--- config.mk ---
export PLATFORM = ihp-sg13g2
export DESIGN_NAME = bit_capture
export DESIGN_NICKNAME = d
export VERILOG_FILES = /design/src/rtl/bit_capture_pkg.sv /design/src/rtl/sync_bit.sv /design/src/rtl/bit_capture.sv
export SDC_FILE = /design/constraint.sdc
export NUM_CORES = 1
export LEC_CHECK = 0
export BUFFER_PORTS_ARGS = -buffer_cell sg13g2_buf_2
export CELL_PAD_IN_SITES_DETAIL_PLACEMENT = 1
export CELL_PAD_IN_SITES_GLOBAL_PLACEMENT = 1
export CORE_MARGIN = 20
export CORE_UTILIZATION = 44
export CTS_CLUSTER_DIAMETER = 30
export DETAILED_ROUTE_END_ITERATION = 12
export GPL_TIMING_DRIVEN = 0
export PLACE_DENSITY = 0.88
export SLEW_MARGIN = 20
export SYNTH_ARGS = -nofsm -noshare
export SYNTH_HDL_FRONTEND = slang
export SYNTH_SLANG_ARGS = --single-unit
--- constraint.sdc ---
create_clock -name clk -period 1.9 [get_ports clk]
set_clock_uncertainty 0.2 [all_clocks]
set_input_delay 0.19 -clock clk [delete_from_list [all_inputs] [get_ports clk]]
set_output_delay 0.19 -clock clk [all_outputs]
set_load 0.01 [all_outputs]
--- src/rtl/bit_capture_pkg.sv ---
`default_nettype none
// ============================================================================
// Module      : bit_capture_pkg
// Description : Shared types and register/function codes for bit_capture.
// Revision    : 1.0 - initial release
// ============================================================================
package bit_capture_pkg;

  // Handshake controller states
  typedef enum logic [1:0] {
    ST_IDLE    = 2'd0,
    ST_ACK     = 2'd1,
    ST_WAIT_LO = 2'd2
  } hs_state_t;

  // Register select codes
  localparam logic [1:0] SEL_RISE   = 2'd0;
  localparam logic [1:0] SEL_FALL   = 2'd1;
  localparam logic [1:0] SEL_WIDTH  = 2'd2;
  localparam logic [1:0] SEL_STATUS = 2'd3;

  // Request function codes
  localparam logic FN_READ  = 1'b0;
  localparam logic FN_CLEAR = 1'b1;

endpackage : bit_capture_pkg
`default_nettype wire

--- src/rtl/sync_bit.sv ---
`default_nettype none
// ============================================================================
// Module      : sync_bit
// Description : Multi-flop synchronizer bringing an asynchronous bit into clk.
// Revision    : 1.0 - initial release
// ============================================================================
module sync_bit #(
  parameter int STAGES = 2
) (
  input  logic clk,
  input  logic rst,
  input  logic d,
  output logic q
);

  logic [STAGES-1:0] r_shift;

  // Shift the raw input through the flop chain; oldest sample is the output
  always_ff @(posedge clk or posedge rst) begin
    if (rst) begin
      r_shift <= '0;
    end else begin
      r_shift <= {r_shift[STAGES-2:0], d};
    end
  end

  assign q = r_shift[STAGES-1];

endmodule : sync_bit
`default_nettype wire

--- src/rtl/bit_capture.sv ---
`default_nettype none
// ============================================================================
// Module      : bit_capture
// Description : Counts rising/falling edges and high-pulse width of an
//               asynchronous bit stream; results read or cleared through a
//               four-phase req/ack handshake.
// Revision    : 1.0 - initial release
// ============================================================================
module bit_capture
  import bit_capture_pkg::*;
#(
  parameter int SYNC_STAGES = 2,
  parameter int CNT_W       = 16
) (
  input  logic        clk,
  input  logic        rst,
  input  logic        din,
  input  logic        req,
  input  logic        fn,
  input  logic [1:0]  sel,
  output logic        ack,
  output logic [31:0] rd_data
);

  localparam logic [CNT_W-1:0] C_MAX = '1;
  localparam logic [CNT_W-1:0] C_ONE = CNT_W'(1);

  logic             w_lvl;
  logic             r_lvl_d;
  logic             w_rise;
  logic             w_fall;
  logic [CNT_W-1:0] r_rise_cnt;
  logic [CNT_W-1:0] r_fall_cnt;
  logic [CNT_W-1:0] r_width_cnt;
  logic [CNT_W-1:0] r_last_width;
  logic             r_rise_ovf;
  logic             r_fall_ovf;
  logic             r_width_ovf;
  hs_state_t        r_state;
  hs_state_t        w_next;
  logic             w_take;
  logic             w_clear;
  logic [31:0]      w_sel_val;
  logic [31:0]      r_snap;

  sync_bit #(
    .STAGES (SYNC_STAGES)
  ) u_sync (
    .clk (clk),
    .rst (rst),
    .d   (din),
    .q   (w_lvl)
  );

  // Previous synchronized level, for edge detection
  always_ff @(posedge clk or posedge rst) begin
    if (rst) begin
      r_lvl_d <= 1'b0;
    end else begin
      r_lvl_d <= w_lvl;
    end
  end

  assign w_rise = w_lvl & ~r_lvl_d;
  assign w_fall = ~w_lvl & r_lvl_d;

  // Saturating edge counters with sticky overflow; a clear overrides any edge
  always_ff @(posedge clk or posedge rst) begin
    if (rst) begin
      r_rise_cnt <= '0;
      r_fall_cnt <= '0;
      r_rise_ovf <= 1'b0;
      r_fall_ovf <= 1'b0;
    end else if (w_clear) begin
      r_rise_cnt <= '0;
      r_fall_cnt <= '0;
      r_rise_ovf <= 1'b0;
      r_fall_ovf <= 1'b0;
    end else begin
      if (w_rise && (r_rise_cnt != C_MAX)) begin
        r_rise_cnt <= r_rise_cnt + C_ONE;
        if (r_rise_cnt == (C_MAX - C_ONE)) r_rise_ovf <= 1'b1;
      end
      if (w_fall && (r_fall_cnt != C_MAX)) begin
        r_fall_cnt <= r_fall_cnt + C_ONE;
        if (r_fall_cnt == (C_MAX - C_ONE)) r_fall_ovf <= 1'b1;
      end
    end
  end

  // High-time measurement; width latched into last_width on each falling edge
  always_ff @(posedge clk or posedge rst) begin
    if (rst) begin
      r_width_cnt  <= '0;
      r_last_width <= '0;
      r_width_ovf  <= 1'b0;
    end else if (w_clear) begin
      r_width_cnt  <= '0;
      r_last_width <= '0;
      r_width_ovf  <= 1'b0;
    end else begin
      if (w_rise) begin
        r_width_cnt <= C_ONE;
      end else if (w_lvl && (r_width_cnt != C_MAX)) begin
        r_width_cnt <= r_width_cnt + C_ONE;
      end
      if (w_fall) begin
        r_last_width <= r_width_cnt;
        if (r_width_cnt == C_MAX) r_width_ovf <= 1'b1;
      end
    end
  end

  // Register read mux, zero-extended to the bus width
  always_comb begin
    w_sel_val = '0;
    case (sel)
      SEL_RISE:   w_sel_val = 32'(r_rise_cnt);
      SEL_FALL:   w_sel_val = 32'(r_fall_cnt);
      SEL_WIDTH:  w_sel_val = 32'(r_last_width);
      SEL_STATUS: w_sel_val = {w_lvl, 28'b0, r_width_ovf, r_fall_ovf, r_rise_ovf};
      default:    w_sel_val = '0;
    endcase
  end

  // Handshake state register
  always_ff @(posedge clk or posedge rst) begin
    if (rst) begin
      r_state <= ST_IDLE;
    end else begin
      r_state <= w_next;
    end
  end

  // Handshake next-state and control decode
  always_comb begin
    w_next  = r_state;
    ack     = 1'b0;
    w_take  = 1'b0;
    w_clear = 1'b0;
    case (r_state)
      ST_IDLE: begin
        if (req) begin
          w_take  = 1'b1;
          w_clear = (fn == FN_CLEAR);
          w_next  = ST_ACK;
        end
      end
      ST_ACK: begin
        ack    = 1'b1;
        w_next = ST_WAIT_LO;
      end
      ST_WAIT_LO: begin
        ack = 1'b1;
        if (!req) w_next = ST_IDLE;
      end
      default: w_next = ST_IDLE;
    endcase
  end

  // Snapshot of the selected register, taken when the request is accepted
  always_ff @(posedge clk or posedge rst) begin
    if (rst) begin
      r_snap <= '0;
    end else if (w_take) begin
      r_snap <= w_sel_val;
    end
  end

  assign rd_data = ack ? r_snap : 32'd0;

endmodule : bit_capture
`default_nettype wire

--- ihp-sg13g2_excerpts/config.mk ---
# From ihp-sg13g2/config.mk (excerpt)
# The design's config.mk overrides what is set with ?=.
export DONT_USE_CELLS += \
sg13g2_lgcp_1 \
sg13g2_sighold \
sg13g2_slgcp_1 \
sg13g2_dfrbp_2
export CORE_MARGIN ?= 17.5
export PLACE_DENSITY ?= 0.65
export MIN_ROUTING_LAYER    ?= Metal2
export MAX_ROUTING_LAYER    ?= Metal5
--- ihp-sg13g2_excerpts/tech.lef ---
# From ihp-sg13g2/lef/sg13g2_tech.lef (excerpt)
LAYER Metal2
  TYPE ROUTING ;
  DIRECTION VERTICAL ;
  PITCH 0.48 ;
  WIDTH 0.20 ;
END Metal2
LAYER Metal3
  TYPE ROUTING ;
  DIRECTION HORIZONTAL ;
  PITCH 0.42 ;
  WIDTH 0.20 ;
END Metal3
LAYER Metal4
  TYPE ROUTING ;
  DIRECTION VERTICAL ;
  PITCH 0.48 ;
  WIDTH 0.20 ;
END Metal4
LAYER Metal5
  TYPE ROUTING ;
  DIRECTION HORIZONTAL ;
  PITCH 0.42 ;
  WIDTH 0.20 ;
END Metal5
# From ihp-sg13g2/lef/sg13g2_stdcell.lef (excerpt)
SITE CoreSite
  CLASS CORE ;
  SIZE 0.48 BY 3.78 ;
END CoreSite
--- ihp-sg13g2_excerpts/setRC.tcl ---
# From ihp-sg13g2/setRC.tcl (excerpt)
# Resistance in kohm and capacitance in pF, per um of wire. Final timing uses extracted values instead.
set_layer_rc -layer Metal2 -resistance 2.53519E-03 -capacitance 1.69121E-04
set_layer_rc -layer Metal3 -resistance 1.54329E-03 -capacitance 1.82832E-04
set_layer_rc -layer Metal4 -resistance 6.31424E-04 -capacitance 1.66454E-04
set_layer_rc -layer Metal5 -resistance 6.84051E-04 -capacitance 8.57431E-05
set_wire_rc -signal -resistance 2.07259E-03 -capacitance 1.73072E-04
set_wire_rc -clock -resistance 2.48603E-03 -capacitance 1.44812E-04
--- ihp-sg13g2_excerpts/cells.lib ---
/* An excerpt, not the whole library; the values are those that the flow read. Cells: for some kinds
   of gate, the type with the most total area after synthesis of run 1. Some cells of the worst
   setup path after synthesis of run 1 are included. Some of that path's arcs have their delay
   table, with only the index points near the path's slews and loads. Other cells, attributes and
   tables are omitted. */
/* ihp-sg13g2/lib/sg13g2_stdcell_typ_1p20V_25C.lib */
library (sg13g2_stdcell_typ_1p20V_25C) {
  delay_model : table_lookup;
  capacitive_load_unit (1,pf);
  leakage_power_unit : "1pW";
  time_unit : "1ns";
  voltage_unit : "1V";
  nom_temperature : 25;
  nom_voltage : 1.2;
  operating_conditions (sg13g2_stdcell_typ_1p20V_25C) {
    process : 1;
    temperature : 25;
    voltage : 1.2;
  }
  lu_table_template (TIMING_DELAY_7x7ds1) {
    variable_1 : input_net_transition;
    variable_2 : total_output_net_capacitance;
  }
  cell (sg13g2_a21oi_1) {
    area : 9.072;
    cell_leakage_power : 114.477;
    pin (Y) {
      direction : "output";
      function : "!((A1*A2)+B1)";
      max_capacitance : 0.3;
    }
    pin (A1) {
      direction : "input";
      capacitance : 0.00301392;
      rise_capacitance : 0.00298592;
      fall_capacitance : 0.00304192;
    }
    pin (A2) {
      direction : "input";
      capacitance : 0.00304949;
      rise_capacitance : 0.00309582;
      fall_capacitance : 0.00300316;
    }
    pin (B1) {
      direction : "input";
      capacitance : 0.00287829;
      rise_capacitance : 0.0029488;
      fall_capacitance : 0.00280779;
    }
  }
  cell (sg13g2_a21oi_2) {
    area : 14.5152;
    pin (Y) {
      direction : "output";
      function : "!((A1*A2)+B1)";
      max_capacitance : 0.6;
      timing () {
        related_pin : "A2";
        timing_sense : negative_unate;
        timing_type : combinational;
        cell_fall (TIMING_DELAY_7x7ds1) {
          index_1 ("0.0186, 0.0966");
          index_2 ("0.001, 0.0468");
          values ( \
            "0.0407251, 0.137925", \
            "0.0687005, 0.175312" \
          );
        }
      }
    }
    pin (A1) {
      direction : "input";
      capacitance : 0.00581304;
      rise_capacitance : 0.00575811;
      fall_capacitance : 0.00586796;
    }
    pin (A2) {
      direction : "input";
      capacitance : 0.00608028;
      rise_capacitance : 0.00617136;
      fall_capacitance : 0.0059892;
    }
    pin (B1) {
      direction : "input";
      capacitance : 0.00564011;
      rise_capacitance : 0.00578165;
      fall_capacitance : 0.00549856;
    }
  }
  cell (sg13g2_buf_16) {
    area : 45.36;
    pin (X) {
      direction : "output";
      function : "A";
      max_capacitance : 4.8;
      timing () {
        related_pin : "A";
        timing_sense : positive_unate;
        timing_type : combinational;
        cell_rise (TIMING_DELAY_7x7ds1) {
          index_1 ("0.0186, 0.0966");
          index_2 ("0.001, 0.3744");
          values ( \
            "0.0559696, 0.129942", \
            "0.09361, 0.168776" \
          );
        }
      }
    }
    pin (A) {
      direction : "input";
      capacitance : 0.0170499;
      rise_capacitance : 0.0173358;
      fall_capacitance : 0.016764;
    }
  }
  cell (sg13g2_dfrbpq_1) {
    area : 48.9888;
    cell_leakage_power : 510.516;
    pin (Q) {
      direction : "output";
      function : "IQ";
      max_capacitance : 0.3;
      timing () {
        related_pin : "CLK";
        timing_sense : non_unate;
        timing_type : rising_edge;
        cell_rise (TIMING_DELAY_7x7ds1) {
          index_1 ("0.0186, 0.0966");
          index_2 ("0.001, 0.0234");
          values ( \
            "0.156312, 0.221556", \
            "0.193883, 0.259702" \
          );
        }
      }
    }
    pin (CLK) {
      direction : "input";
      capacitance : 0.00276968;
      rise_capacitance : 0.00296935;
      fall_capacitance : 0.00253673;
    }
    pin (D) {
      direction : "input";
      capacitance : 0.00141962;
      rise_capacitance : 0.00140953;
      fall_capacitance : 0.00142972;
    }
    pin (RESET_B) {
      direction : "input";
      capacitance : 0.00508666;
      rise_capacitance : 0.00509659;
      fall_capacitance : 0.00507838;
    }
    ff (IQ,IQN) {
      clear : "RESET_B'";
      clocked_on : "CLK";
      next_state : "D";
    }
  }
  cell (sg13g2_nand2_1) {
    area : 7.2576;
    cell_leakage_power : 81.2456;
    pin (Y) {
      direction : "output";
      function : "!(A*B)";
      max_capacitance : 0.3;
    }
    pin (A) {
      direction : "input";
      capacitance : 0.00288593;
      rise_capacitance : 0.00292764;
      fall_capacitance : 0.00284422;
    }
    pin (B) {
      direction : "input";
      capacitance : 0.00297812;
      rise_capacitance : 0.00309603;
      fall_capacitance : 0.0028602;
    }
  }
  cell (sg13g2_nand4_1) {
    area : 10.8864;
    pin (Y) {
      direction : "output";
      function : "!(A*B*C*D)";
      max_capacitance : 0.3;
      timing () {
        related_pin : "D";
        timing_sense : negative_unate;
        timing_type : combinational;
        cell_fall (TIMING_DELAY_7x7ds1) {
          index_1 ("0.0186, 0.0966");
          index_2 ("0.001, 0.0234");
          values ( \
            "0.0829563, 0.26089", \
            "0.108794, 0.289985" \
          );
        }
      }
    }
    pin (A) {
      direction : "input";
      capacitance : 0.00287103;
      rise_capacitance : 0.00290247;
      fall_capacitance : 0.00283958;
    }
    pin (B) {
      direction : "input";
      capacitance : 0.00301034;
      rise_capacitance : 0.00310698;
      fall_capacitance : 0.00291369;
    }
    pin (C) {
      direction : "input";
      capacitance : 0.00302907;
      rise_capacitance : 0.00313842;
      fall_capacitance : 0.00291972;
    }
    pin (D) {
      direction : "input";
      capacitance : 0.00299934;
      rise_capacitance : 0.00312127;
      fall_capacitance : 0.00287742;
    }
  }
  cell (sg13g2_nor4_2) {
    area : 21.7728;
    pin (Y) {
      direction : "output";
      function : "!(A+B+C+D)";
      max_capacitance : 0.6;
      timing () {
        related_pin : "C";
        timing_sense : negative_unate;
        timing_type : combinational;
        cell_rise (TIMING_DELAY_7x7ds1) {
          index_1 ("0.174, 0.3294");
          index_2 ("0.001, 0.0468, 0.078");
          values ( \
            "0.13108, 0.416917, 0.602156", \
            "0.153907, 0.466131, 0.653109" \
          );
        }
      }
    }
    pin (A) {
      direction : "input";
      capacitance : 0.00575888;
      rise_capacitance : 0.00569235;
      fall_capacitance : 0.0058254;
    }
    pin (B) {
      direction : "input";
      capacitance : 0.00571716;
      rise_capacitance : 0.00569981;
      fall_capacitance : 0.0057345;
    }
    pin (C) {
      direction : "input";
      capacitance : 0.00567206;
      rise_capacitance : 0.00570015;
      fall_capacitance : 0.00564397;
    }
    pin (D) {
      direction : "input";
      capacitance : 0.00553397;
      rise_capacitance : 0.00571868;
      fall_capacitance : 0.00534926;
    }
  }
  cell (sg13g2_o21ai_1) {
    area : 9.072;
    cell_leakage_power : 126.64;
    pin (Y) {
      direction : "output";
      function : "!((A1+A2)*B1)";
      max_capacitance : 0.3;
    }
    pin (A1) {
      direction : "input";
      capacitance : 0.00337155;
      rise_capacitance : 0.00346418;
      fall_capacitance : 0.00327892;
    }
    pin (A2) {
      direction : "input";
      capacitance : 0.0033406;
      rise_capacitance : 0.00352754;
      fall_capacitance : 0.00315366;
    }
    pin (B1) {
      direction : "input";
      capacitance : 0.00320963;
      rise_capacitance : 0.00329962;
      fall_capacitance : 0.00311964;
    }
  }
  cell (sg13g2_or3_1) {
    area : 12.7008;
    pin (X) {
      direction : "output";
      function : "(A+B+C)";
      max_capacitance : 0.3;
      timing () {
        related_pin : "B";
        timing_sense : positive_unate;
        timing_type : combinational;
        cell_rise (TIMING_DELAY_7x7ds1) {
          index_1 ("0.0966, 0.174, 0.3294");
          index_2 ("0.001, 0.0234");
          values ( \
            "0.100845, 0.168181", \
            "0.126526, 0.195142", \
            "0.163857, 0.234807" \
          );
        }
      }
    }
    pin (A) {
      direction : "input";
      capacitance : 0.00259423;
      rise_capacitance : 0.00260481;
      fall_capacitance : 0.00258366;
    }
    pin (B) {
      direction : "input";
      capacitance : 0.00252763;
      rise_capacitance : 0.00256438;
      fall_capacitance : 0.00249088;
    }
    pin (C) {
      direction : "input";
      capacitance : 0.00240308;
      rise_capacitance : 0.00249939;
      fall_capacitance : 0.00230678;
    }
  }
}
Word level (Yosys, flattened, before mapping)
Index checks and enable logic that the tools add are counted.
{ "totals": {"reg_bits": 104, "out_inout_bits": 33} }
{ "classes": {"n_addsub": 3, "n_eq_ne": 13, "mux": 28, "n_bitwise": 4, "n_reduce_logical": 17} }
{ "op_table": {"columns": ["op", "count"], "rows": [
  ["$mux W16", 9],
  ["$pmux W32 S4", 1],
  ["$add A16 B1 Y16 const B", 3],
  ["$eq A16 B16 Y1 const B", 3],
  ["$ne A16 B16 Y1 const B", 3],
  ["$mux W32", 1],
  ["$mux W1", 14],
  ["$reduce_bool A2 Y1", 6],
  ["$reduce_and A2 Y1", 4],
  ["$eq A2 B2 Y1 const B", 3],
  ["$pmux W2 S3", 1],
  ["$eq A2 B1 Y1 const B", 2],
  ["$logic_not A2 Y1", 2],
  ["$mux W2", 2],
  ["$ne A2 B2 Y1 const B", 2],
  ["$logic_and A1 B1 Y1", 3],
  ["$reduce_bool A3 Y1", 1],
  ["$and A1 B1 Y1", 2],
  ["$not A1 Y1", 2],
  ["$reduce_or A2 Y1", 1]
]} }

Depth between registers and ports, before layout
Gate-level depths: netlist of run 1.
{ "depth": {"word_depth": 5, "ltp_mapped": 7} }

Modules after synthesis
Synthesis of run 1 repeated with hierarchy kept, for this count alone.
{ "hier_totals": {"hier_cells": 519, "area_unflattened_um2": 8512.6} }
{ "modules_own_cells": {"columns": ["mod", "instances", "cells_per_inst", "area_per_inst_um2", "seq_area_each_um2"], "rows": [
  ["bit_capture", 1, 516, 8407.4, 4262.0],
  ["sync_bit", 1, 3, 105.2, 98.0]
]} }

Worst setup path before layout of run 1
No wires, ideal clock.
{ "synth_timing": {"kind": "flip-flop to flip-flop", "startpoint": "register r_width_cnt[14]", "endpoint": "register r_width_cnt[6]", "arrival_time_ps": 998, "t_required_ps": 1572, "path_slack_ps": 573, "stages_incl_launch_ff": 6, "n_path_buf": 1, "period_less_slack_ps": 1327, "cell_sequence": "dfrbpq_1 buf_16 nand4_1 nor4_2 or3_1 a21oi_2"} }
{ "synth_between": {"elab_chain_cells": 3} }
{ "synth_rtl": {"columns": ["element", "line", "text"], "rows": [
  ["from (decl)", "bit_capture.sv:34", "logic [CNT_W-1:0] r_width_cnt;"],
  ["from (signal assigned)", "bit_capture.sv:105", "r_width_cnt <= r_width_cnt + C_ONE;"],
  ["$ne A16 B16 Y1", "bit_capture.sv:104", "end else if (w_lvl && (r_width_cnt != C_MAX)) begin"],
  ["$logic_and A1 B1 Y1", "bit_capture.sv:104", null],
  ["$reduce_bool A3 Y1 (no line)", null, null]
]} }
Every way passes these cells.
A chain may end at the register's enable or synchronous reset.

Worst setup path in the final report of run 1
{ "layout_timing": {"startpoint": "input req", "endpoint": "register r_fall_cnt[5]"} }
{ "layout_between": {"elab_chain_cells": 3, "word_cells_on_any_way": 4, "classes_between": "mux (3); reduce/logical (1)"} }
{ "layout_rtl": {"columns": ["element", "line", "text"], "rows": [
  ["from (decl)", "bit_capture.sv:18", "input logic req,"],
  ["$mux W1 (*)", "bit_capture.sv:143", "if (req) begin"],
  ["$mux W1 (*)", "bit_capture.sv:141", "case (r_state)"],
  ["$mux W16 or $reduce_bool A2 Y1 (tied branches)", null, null],
  ["to (signal assigned)", "bit_capture.sv:85", "r_fall_cnt <= r_fall_cnt + C_ONE;"],
  ["to (decl)", "bit_capture.sv:33", "logic [CNT_W-1:0] r_fall_cnt;"]
]} }
Mark *: on every way between the ends. The rest lies on a longest branch, timed or not.

Use of the excerpt's cells after synthesis of run 1
{ "synth_cell_usage": {"columns": ["cell_type", "count", "total_area_um2"], "rows": [
  ["dfrbpq_1", 89, 4360.0],
  ["nand2_1", 64, 464.5],
  ["a21oi_1", 49, 444.5],
  ["o21ai_1", 49, 444.5],
  ["or3_1", 15, 190.5],
  ["nand4_1", 17, 185.1],
  ["nor4_2", 4, 87.1],
  ["buf_16", 1, 45.4],
  ["a21oi_2", 3, 43.5],
  ["other types (26)", 256, 2565.1],
  ["total", 547, 8830.2]
]} }

Slew, load and delay along the worst setup path after synthesis of run 1
No wires, ideal clock.
{ "synth_launch": {"kind": "flip-flop to flip-flop", "launch_clk_at_ns": 0.0000} }
{ "synth_arcs": {"columns": ["cell_type", "arc", "edges", "input_transition_ns", "output_load_pF", "arc_delay_ns"], "rows": [
  ["dfrbpq_1", "CLK -> Q", "rise -> rise", 0.0000, 0.0173, 0.1948],
  ["buf_16", "A -> X", "rise -> rise", 0.0798, 0.0236, 0.0901],
  ["nand4_1", "D -> Y", "rise -> fall", 0.0228, 0.0169, 0.2107],
  ["nor4_2", "C -> Y", "fall -> rise", 0.2186, 0.0241, 0.2856],
  ["or3_1", "B -> X", "rise -> rise", 0.2728, 0.0062, 0.1665],
  ["a21oi_2", "A2 -> Y", "rise -> fall", 0.0439, 0.0014, 0.0507]
]} }
{ "synth_path_end": {"arrival_time_ns": 0.9983, "t_required_ns": 1.5715, "path_slack_ns": 0.5732} }

==> reports/qor.csv, run 1 <==
metric,value,unit
Leak,0.549,uW
most numerous cell in the Yosys netlist,dfrbpq_1,
CP max stage cell,dlygate4sd3_1,
hold slack,4.94,ps
Post-synth top flop,dfrbpq_1,
failing checks,max-fanout violations,
critical path type,input pin to flop,
first-pass GRT wire length,30.5,mm
IO Pins,40,
Worst Path Arrival,1750,ps
library cells used by synthesis,35,
Via density,6.71,
Peak VDD IR,5110,uV
CTS H-tree lvls,4,
Clock Sinks,89,
fin crit share,94.0,%
largest net degree at the start of global routing,17,
Net Sw Frac,20.4,%
Mapped Area,8830,um^2
hpwl dp,14.8,mm
synth warn,1,
max cap viols,0,
# DRC,0,
"Cell Chain, Critical Path","dlygate4sd3_1, buf_2, nor2b_2, and2_1, buf_1, buf_2, buf_1, buf_1, buf_2, a21oi_1",
via count,4355,
Pwr Density,524,nW/um^2
Detail Route Antenna Nets,0,
Switch Pwr,1100,uW
CTS Buf Count,17,
Gate power share,12.0,%
Die H,182,um
worst path bufs/invs,7,
Sum Neg Setup Slack,0,ps
RSZ-0062 raised after global routing,no,
cell count after synthesis,547,
ratio of cells with drive above 1 in the final layout,11.1,%
Worst path max stage delay,350,ps
"non-filler cells, final",649,
number of setup buffers added after CTS,0,
# setup viols final,0,
Routed WL,19.5,mm
Int Power,4280,uW
sequential area share after synthesis,49.4,%
f_max,0.560,GHz
CTS tree,done,
Final Core Density,53.5,%
Worst EP required,1870,ps
clock root buffer,buf_8,
Die Wd,182,um
crit path time final,1790,ps
Congestion Overflow GR,0,
post-synth top area share,49.4,%
leading area contributor after synthesis,dfrbpq_1,
synth top area cells,"dfrbpq_1, nand2_1, a21oi_1",
status,"finished, violations left",
crit-path max FO,8,
#FFs+latches synth,89,
placed cell count,620,
fill cell count,1276,
crit path launch type,input pin,
initial antenna violation count,0,
max-slew violations,0,
Tightest Hold Check Type,flop to flop,
final hold viol count,0,
Port Buffers,22,
vias in the first global route,4389,
Crit. End Element,flop,
num rows,36,
Worst-path clk slew,30,ps
antenna cells,0,
Wirelength per Cell,30.1,um
Core ar.,19200,um^2
worst skew pair latency,300,ps
nets@finish,651,
Slew @ Worst Pin,470,ps
GPL Wtd Cong,0.486,
First-pass DRT Iterations,4,
Mapped Avg Cell Area,16.1,um^2
Total GRT Usage,8.05,%
sequential power share,53.1,%
Tap Cells,0,
top post-synthesis cells by count,"dfrbpq_1, nand2_1, a21oi_1, o21ai_1, buf_1",
area of the die,33000,um^2
initial core utilization,46.0,%
Longest Clk Path Bufs,2,
Layout area overhead,16.4,%
top cell family by delay on the critical path,buffers and inverters,
max-fanout violation count,1,
clock network power share,34.8,%
R2R setup slack,180,ps
DRT iter0 DRCs,272,
Slew HR,81.3,%
==> sequential cells by signal, indices dropped and copies added (netlist names), 2 cells and up <==
name / cells
r_rise_cnt: 16
u_sync.r_shift: 2
r_fall_cnt: 16
r_width_cnt: 16
r_snap: 17
r_last_width: 16
r_state: 2
==> worst reg2reg max path: stages (launching register included) <==
cell and delay [ps]:
dfrbpq_1 210, nor2b_1 190, and2_1 140, buf_1 120, buf_2 130, buf_1 200
buf_1 170, buf_2 170, a21oi_1 60
==> cells by family after synthesis <==
family	after synthesis	share of synthesized area, %
other cells	1	0.0822
compound gates	117	12.6
buf+inv	81	7.36
simple gates	235	25.0
mux	23	5.40
flops	89	49.4
xor+xnor	1	0.164
==> cells in the final DEF (no fill, tap or decap), drive strengths merged, types with 14 or more instances in the layout <==
master / netlist / final
buf: 62 / 138
dfrbpq: 89 / 89
nand2: 64 / 64
a21oi: 52 / 52
o21ai: 49 / 49
and2: 32 / 32
nor2: 31 / 31
inv: 19 / 26
nor3: 23 / 23
mux2: 20 / 20
nand4: 17 / 17
or3: 15 / 15
tielo: 1 / 15
nand3: 14 / 14
==> per-stage QoR <==
| stage | worst slack [ps] | total power (uW) | instance area (um^2) |
|---|---|---|---|
| 2_1_floorplan | 526 | 3250 | 8930 |
| 3_3_place_gp | 125 | 3410 | 9130 |
| 3_5_place_dp | 54.0 | 3500 | 9400 |
| 4_1_cts | 9.77 | 5390 | 10300 |
| 5_1_grt | 10.8 | 5550 | 10300 |
| 6_report | 114 | 5380 | 10300 |
==> final timing paths <==
check / to / startpoint / cells after the start
worst max register to register: r_fall_cnt[5] / r_state[1] / 8
worst max-delay path: r_fall_cnt[5] / req / 10
worst min-delay path: r_lvl_d / u_sync.r_shift[1] / 0
min in group asynchronous: r_snap[8] / rst / 3
max in group asynchronous: r_fall_cnt[11] / rst / 6
worst min register to register: r_lvl_d / u_sync.r_shift[1] / 0
==> repair_timing <==
item,CTS,global route
endpoints found under the hold margin,5,0
setup endpoints to repair,0,14
resized for setup,0,3
hold buffers,5,0
==> layout make-up <==
class	count	area, um^2	share of cell area (%)
clock inverter	7	38.1	0.371
timing repair buffer	64	555	5.40
buffer	62	546	5.31
inverter	19	105	1.02
multi-input combinational	376	3810	37.1
clock buffer	17	749	7.29
tie	15	109	1.06
sequential	89	4360	42.4
==> layer usage <==
| metal | track usage [%] | routed length [um] | vias up |
|---|---|---|---|
| Metal4 | 0.176 | 828 | 0 |
| Metal1 | - | - | 2152 |
| Metal5 | 0 | 0 | - |
| Metal2 | 21.6 | 10600 | 2080 |
| Metal3 | 11.6 | 8110 | 123 |
==> power groups by stage <==
stage | Combinational [uW] | Sequential (uW) | Clock [uW]
after floorplan | 407 | 2850 | 0
after global placement | 541 | 2870 | 0
after detailed placement | 620 | 2880 | 0
after CTS | 641 | 2860 | 1890
after global routing | 715 | 2870 | 1970
final | 648 | 2860 | 1880
(Power assumes the default switching activity.)
==> run 2, diff against run 1 <==
- clock period: 1.9 -> 1.4 ns (I/O delays scaled with it)
==> reports/qor.csv, run 2 (synthesis gave the netlist of run 1 again) <==
metric,value,unit,change
Slew HR,88.8,%,+7.5 points
"Most flops, register",r_snap,,
DRT iter0 DRCs,347,,+28%
Clock Sinks,89,,unchanged
status,"finished, violations left",,
max-slew violations,0,,unchanged
crit path launch type,flop,,
CTS Buf Count,17,,unchanged
worst skew pair latency,300,ps,about the same
# setup viols final,10,,+10
max cap viols,0,,unchanged
Finished Cell Area,11100,um^2,+8.2%
Area after DPL,9400,um^2,unchanged
CTS H-tree lvls,4,,unchanged
clock root buffer,buf_8,,
Longest Clk Path Bufs,2,,unchanged
Via density,6.67,,-0.55%
Wirelength per Cell,32.0,um,+6.4%
Crit. End Element,output port,,
IO Pins,40,,unchanged
crit-path max FO,7,,-1
Worst EP required,1060,ps,-810 ps
Worst path max stage delay,200,ps,-150 ps
CTS tree,done,,
Die Wd,182,um,unchanged
final worst slack,-17.5,ps,-131 ps
max-fanout violation count,1,,unchanged
Tightest Hold Check Type,flop to flop,,
antenna cells,0,,unchanged
Detail Route Antenna Nets,0,,unchanged
RSZ-0062 raised after global routing,yes,,
first-pass GRT wire length,31.8,mm,+4.2%
# DRC,0,,unchanged
nets@finish,697,,+7.1%
critical path type,flop to output port,,
total power draw,7740,uW,+44%
Slew @ Worst Pin,282,ps,-188 ps
Pwr Density,696,nW/um^2,+33%
via count,4638,,+6.5%
area of the die,33000,um^2,unchanged
hpwl dp,14.8,mm,unchanged
f_max,0.705,GHz,
top cell family by delay on the critical path,buffers and inverters,,
Port Buffers,22,,unchanged
Peak VDD IR,8490,uV,+66%
crit path time final,1420,ps,
Routed WL,22.2,mm,+14%
worst path bufs/invs,3,,-4
Total GRT Usage,8.41,%,+0.36 points
Worst Path Arrival,1080,ps,-670 ps
First-pass DRT Iterations,4,,unchanged
"non-filler cells, final",695,,+7.1%
num rows,36,,unchanged
CP max stage cell,dfrbpq_2,,
failing checks,"max-fanout violations, negative setup slack",,
fin crit share,101,%,
most frequent cells in the layout,"buf_1, dfrbpq_1, nand2_1",,
ratio of cells with drive above 1 in the final layout,19.9,%,+8.8 points
vias in the first global route,4497,,+2.5%
Congestion Overflow GR,0,,unchanged
cell mode on critical path,buf_2,,
Core ar.,19200,um^2,unchanged
initial core utilization,46.0,%,unchanged
"Cell Chain, Critical Path","xor2_1, buf_8, buf_2, and2_1, buf_2",,
Die H,182,um,unchanged
Metal2 WL,12.4,mm,+17%
DR WL Metal3,8.68,mm,+7.0%
Tap Cells,0,,unchanged
GPL Wtd Cong,0.486,,unchanged
placed cell count,620,,unchanged
max reg flops,17,,unchanged
final hold viol count,0,,unchanged
R2R setup slack,0,ps,-180 ps
"most common cell after layout, fill and taps aside",buf_1,,
Layout area overhead,25.9,%,
largest net degree at the start of global routing,17,,unchanged
initial antenna violation count,0,,unchanged
Worst-path clk slew,30,ps,about the same
Leak,0.511,uW,-6.9%
wire length on Metal4,1.15,mm,+38%
## run 2: cell count changes in the layout (fill, tap and decap cells not counted), sizes merged
cell         change
buf             +47
dlygate4sd3      -1
## run 2: report_power, final
group / switching [uW] / internal [uW]
registers: 125 / 3760
clock network: 845 / 1720
logic: 643 / 640
total: 1610 / 6130
## run 2: what timing repair did
action / in CTS / in global routing
pin swaps: 10 / 23
hold endpoints to repair: 4 / 0
setup buffers: 18 / 37
hold buffers: 4 / 0
resized for setup: 54 / 38
setup endpoints to repair: 79 / 90
## run 2: worst register-to-register path, delay by kind of cell (launching register included)
kind / cells / stage delay [ps]
and+or+nand+nor: 3 / 450
AOI/OAI and AO/OA: 1 / 80
DFF: 1 / 190
buffers and inverters: 4 / 360
## run 2: area by class of cell
class / count / area, um^2
plain buffers: 54 / 593
clock buffers: 17 / 749
clock inverters: 7 / 38.1
fillers: 1233 / 8080
inverters: 19 / 105
multi-input cells: 376 / 3900
flip-flops and latches: 89 / 4380
tie cells: 15 / 109
repair buffers: 118 / 1250
## run 2: metal layers
layer   vias up  part of all wire (%)  GRT usage [%]
Metal3      182                    39           11.7
Metal2     2210                    56           23.0
Metal4        0                   5.1          0.378
Metal5        -                     0              0
Metal1     2246                     -              -
## run 2: path summary, 6_finish.rpt
path | from | end | depth (start not counted)
setup / recovery | r_state[0] | rd_data[5] | 5
setup reg to reg | u_sync.r_shift[1] | r_fall_cnt[9] | 8
hold / removal | u_sync.r_shift[1] | r_lvl_d | 0
max in group asynchronous | rst | r_fall_cnt[11] | 6
hold reg to reg | u_sync.r_shift[1] | r_lvl_d | 0
min in group asynchronous | rst | r_snap[8] | 3
## run 2: metrics by stage
stage	setup WS, ps	TNS [ps]	utilization [%]	hold WS [ps]
floorplan	73.2	0	-	-27.8
global placement	-325	-28550	47.6	-16.0
detailed placement	-396	-14910	49.0	-13.9
CTS	-19.8	-84.5	55.7	25.0
global route	-99.4	-1910	57.9	25.0
finish	-17.5	-72.0	57.9	21.0
==> run 3, diff against run 2 <==
- CORE_MARGIN: 20 -> not set
==> reports/qor.csv, run 3 (synthesis gave the netlist of run 1 again) <==
metric,value,unit,change
status,"finished, violations left",,
failing checks,"max-fanout violations, negative setup slack",,
top cell family by delay on the critical path,simple AND/OR/NAND/NOR gates,,
Worst path max stage delay,230,ps,+30 ps
Final Core Density,57.1,%,-0.82 points
Core ar.,19700,um^2,+2.8%
crit path launch type,flop,,
Area after DPL,9410,um^2,about the same
hold endpoint,r_lvl_d,,
CP max stage cell,dfrbpq_1,,
ratio of cells with drive above 1 in the final layout,21.5,%,+1.7 points
max reg flops,17,,unchanged
"most common cell after layout, fill and taps aside",buf_1,,
Total GRT Usage,9.30,%,+0.89 points
area of the die,31200,um^2,-5.4%
CTS H-tree lvls,4,,unchanged
R2R setup slack,-20,ps,-20 ps
Reg2Reg Launch Point,r_fall_cnt[2],,
Slew @ Worst Pin,301,ps,+19.8 ps
Finished Cell Area,11300,um^2,+1.3%
Clock Sinks,89,,unchanged
Layout area overhead,27.6,%,
Congestion Overflow GR,0,,unchanged
hpwl dp,14.7,mm,-0.82%
worst-case reg-to-reg path depth,6,,-2
"Cell Chain, Critical Path","nand3_1, buf_4, or3_1, buf_8, nor4_2, mux2_1",,
Detail Route Antenna Nets,0,,unchanged
Worst Path Arrival,1390,ps,+310 ps
total power draw,7880,uW,+1.8%
Pwr Density,699,nW/um^2,+0.48%
crit-path max FO,8,,+1
most frequent cells in the layout,"buf_1, dfrbpq_1, nand2_1",,
first-pass GRT wire length,33.0,mm,+3.7%
Slew HR,88.0,%,-0.79 points
"Most flops, register",r_snap,,
final hold viol count,0,,unchanged
DR WL Metal3,8.62,mm,-0.61%
GPL Wtd Cong,0.463,,-4.8%
initial antenna violation count,0,,unchanged
IO Pins,40,,unchanged
Worst-path clk slew,30,ps,about the same
Leak,0.537,uW,+5.0%
Routed WL,22.6,mm,+1.6%
# DRC,0,,unchanged
num rows,37,,+2.8%
critical path type,flop to flop,,
Peak VDD IR,9190,uV,+8.2%
largest net degree at the start of global routing,17,,unchanged
RSZ-0062 raised after global routing,yes,,
CTS Buf Count,17,,unchanged
Reg-to-Reg End,r_fall_cnt[12],,
Tightest Hold Check Type,flop to flop,,
Tap Cells,0,,unchanged
Worst EP required,1370,ps,+310 ps
wire length on Metal4,1.36,mm,+19%
Metal2 WL,12.6,mm,+1.3%
worst skew pair latency,290,ps,about the same
nets@finish,690,,-1.0%
fin crit share,101,%,-0.16 points
hold slack,20.5,ps,-0.490 ps
Hold Path Depth,0,,unchanged
f_max,0.707,GHz,+0.16%
vias in the first global route,4522,,+0.56%
CTS tree,done,,
final worst slack,-15.3,ps,+2.26 ps
max cap viols,0,,unchanged
max-fanout violation count,1,,unchanged
Longest Clk Path Bufs,2,,unchanged
DRT iter0 DRCs,352,,+1.4%
crit path time final,1420,ps,-2.26 ps
via count,4635,,-0.065%
initial core utilization,44.7,%,-1.2 points
antenna cells,0,,unchanged
Crit. End Element,flop,,
First-pass DRT Iterations,4,,unchanged
clock root buffer,buf_8,,
Port Buffers,22,,unchanged
# setup viols final,2,,-8
worst path bufs/invs,2,,-1
Sum Neg Setup Slack,-17.7,ps,+54.3 ps
hold path startpoint,u_sync.r_shift[1],,
Via density,6.74,,+0.95%
Die H,177,um,-2.8%
Wirelength per Cell,32.8,um,+2.6%
Die Wd,177,um,-2.8%
max-slew violations,0,,unchanged
-- run 3: how the worst max path moves through the flow --
stage	from	to	slack (ps)	cells after the start
after floorplan	r_width_cnt[14]	r_width_cnt[6]	70	5
after global placement	rst	r_snap[14]	-340	2
after detailed placement	fn	r_width_ovf	-370	9
after CTS	r_state[0]	rd_data[11]	-40	7
after global routing	r_fall_cnt[4]	r_fall_cnt[12]	-100	6
final	r_fall_cnt[2]	r_fall_cnt[12]	-20	6
-- run 3: routing by layer --
metal / part of all wire, % / track usage [%] / up-vias
Metal5: 0.11 / 0 / -
Metal3: 38 / 12.4 / 188
Metal2: 56 / 26.3 / 2210
Metal1: - / - / 2232
Metal4: 6.0 / 0.102 / 5
-- run 3: where the power goes --
part	internal [uW]	total, uW	switching [uW]
sequential	3770	3910	136
clock	1720	2550	827
combinational	763	1420	658
total	6260	7880	1620
-- run 3: timing repair --
action                     4_1_cts  5_1_grt
gates cloned                     0        0
setup buffers                   20       29
hold endpoints to repair         4        0
hold buffers                     4        0
pin swaps                       10       23
setup endpoints to repair       80       89
gates resized for setup         57       67
-- run 3: area by class of cell --
type | count | area (um^2)
Buffer | 53 | 673
Clock buffer | 17 | 749
Clock inverter | 7 | 38.1
Fill cell | 1293 | 8470
Inverter | 19 | 105
Multi-Input combinational cell | 376 | 3910
Sequential cell | 89 | 4390
Tie cell | 15 | 109
Timing Repair Buffer | 112 | 1290
-- run 3: through the flow --
stage,worst slack [ps],instances
after floorplan,73.2,561
after global placement,-337,583
after detailed placement,-366,621
after CTS,-39.8,665
after global routing,-97.0,688
final,-15.3,688
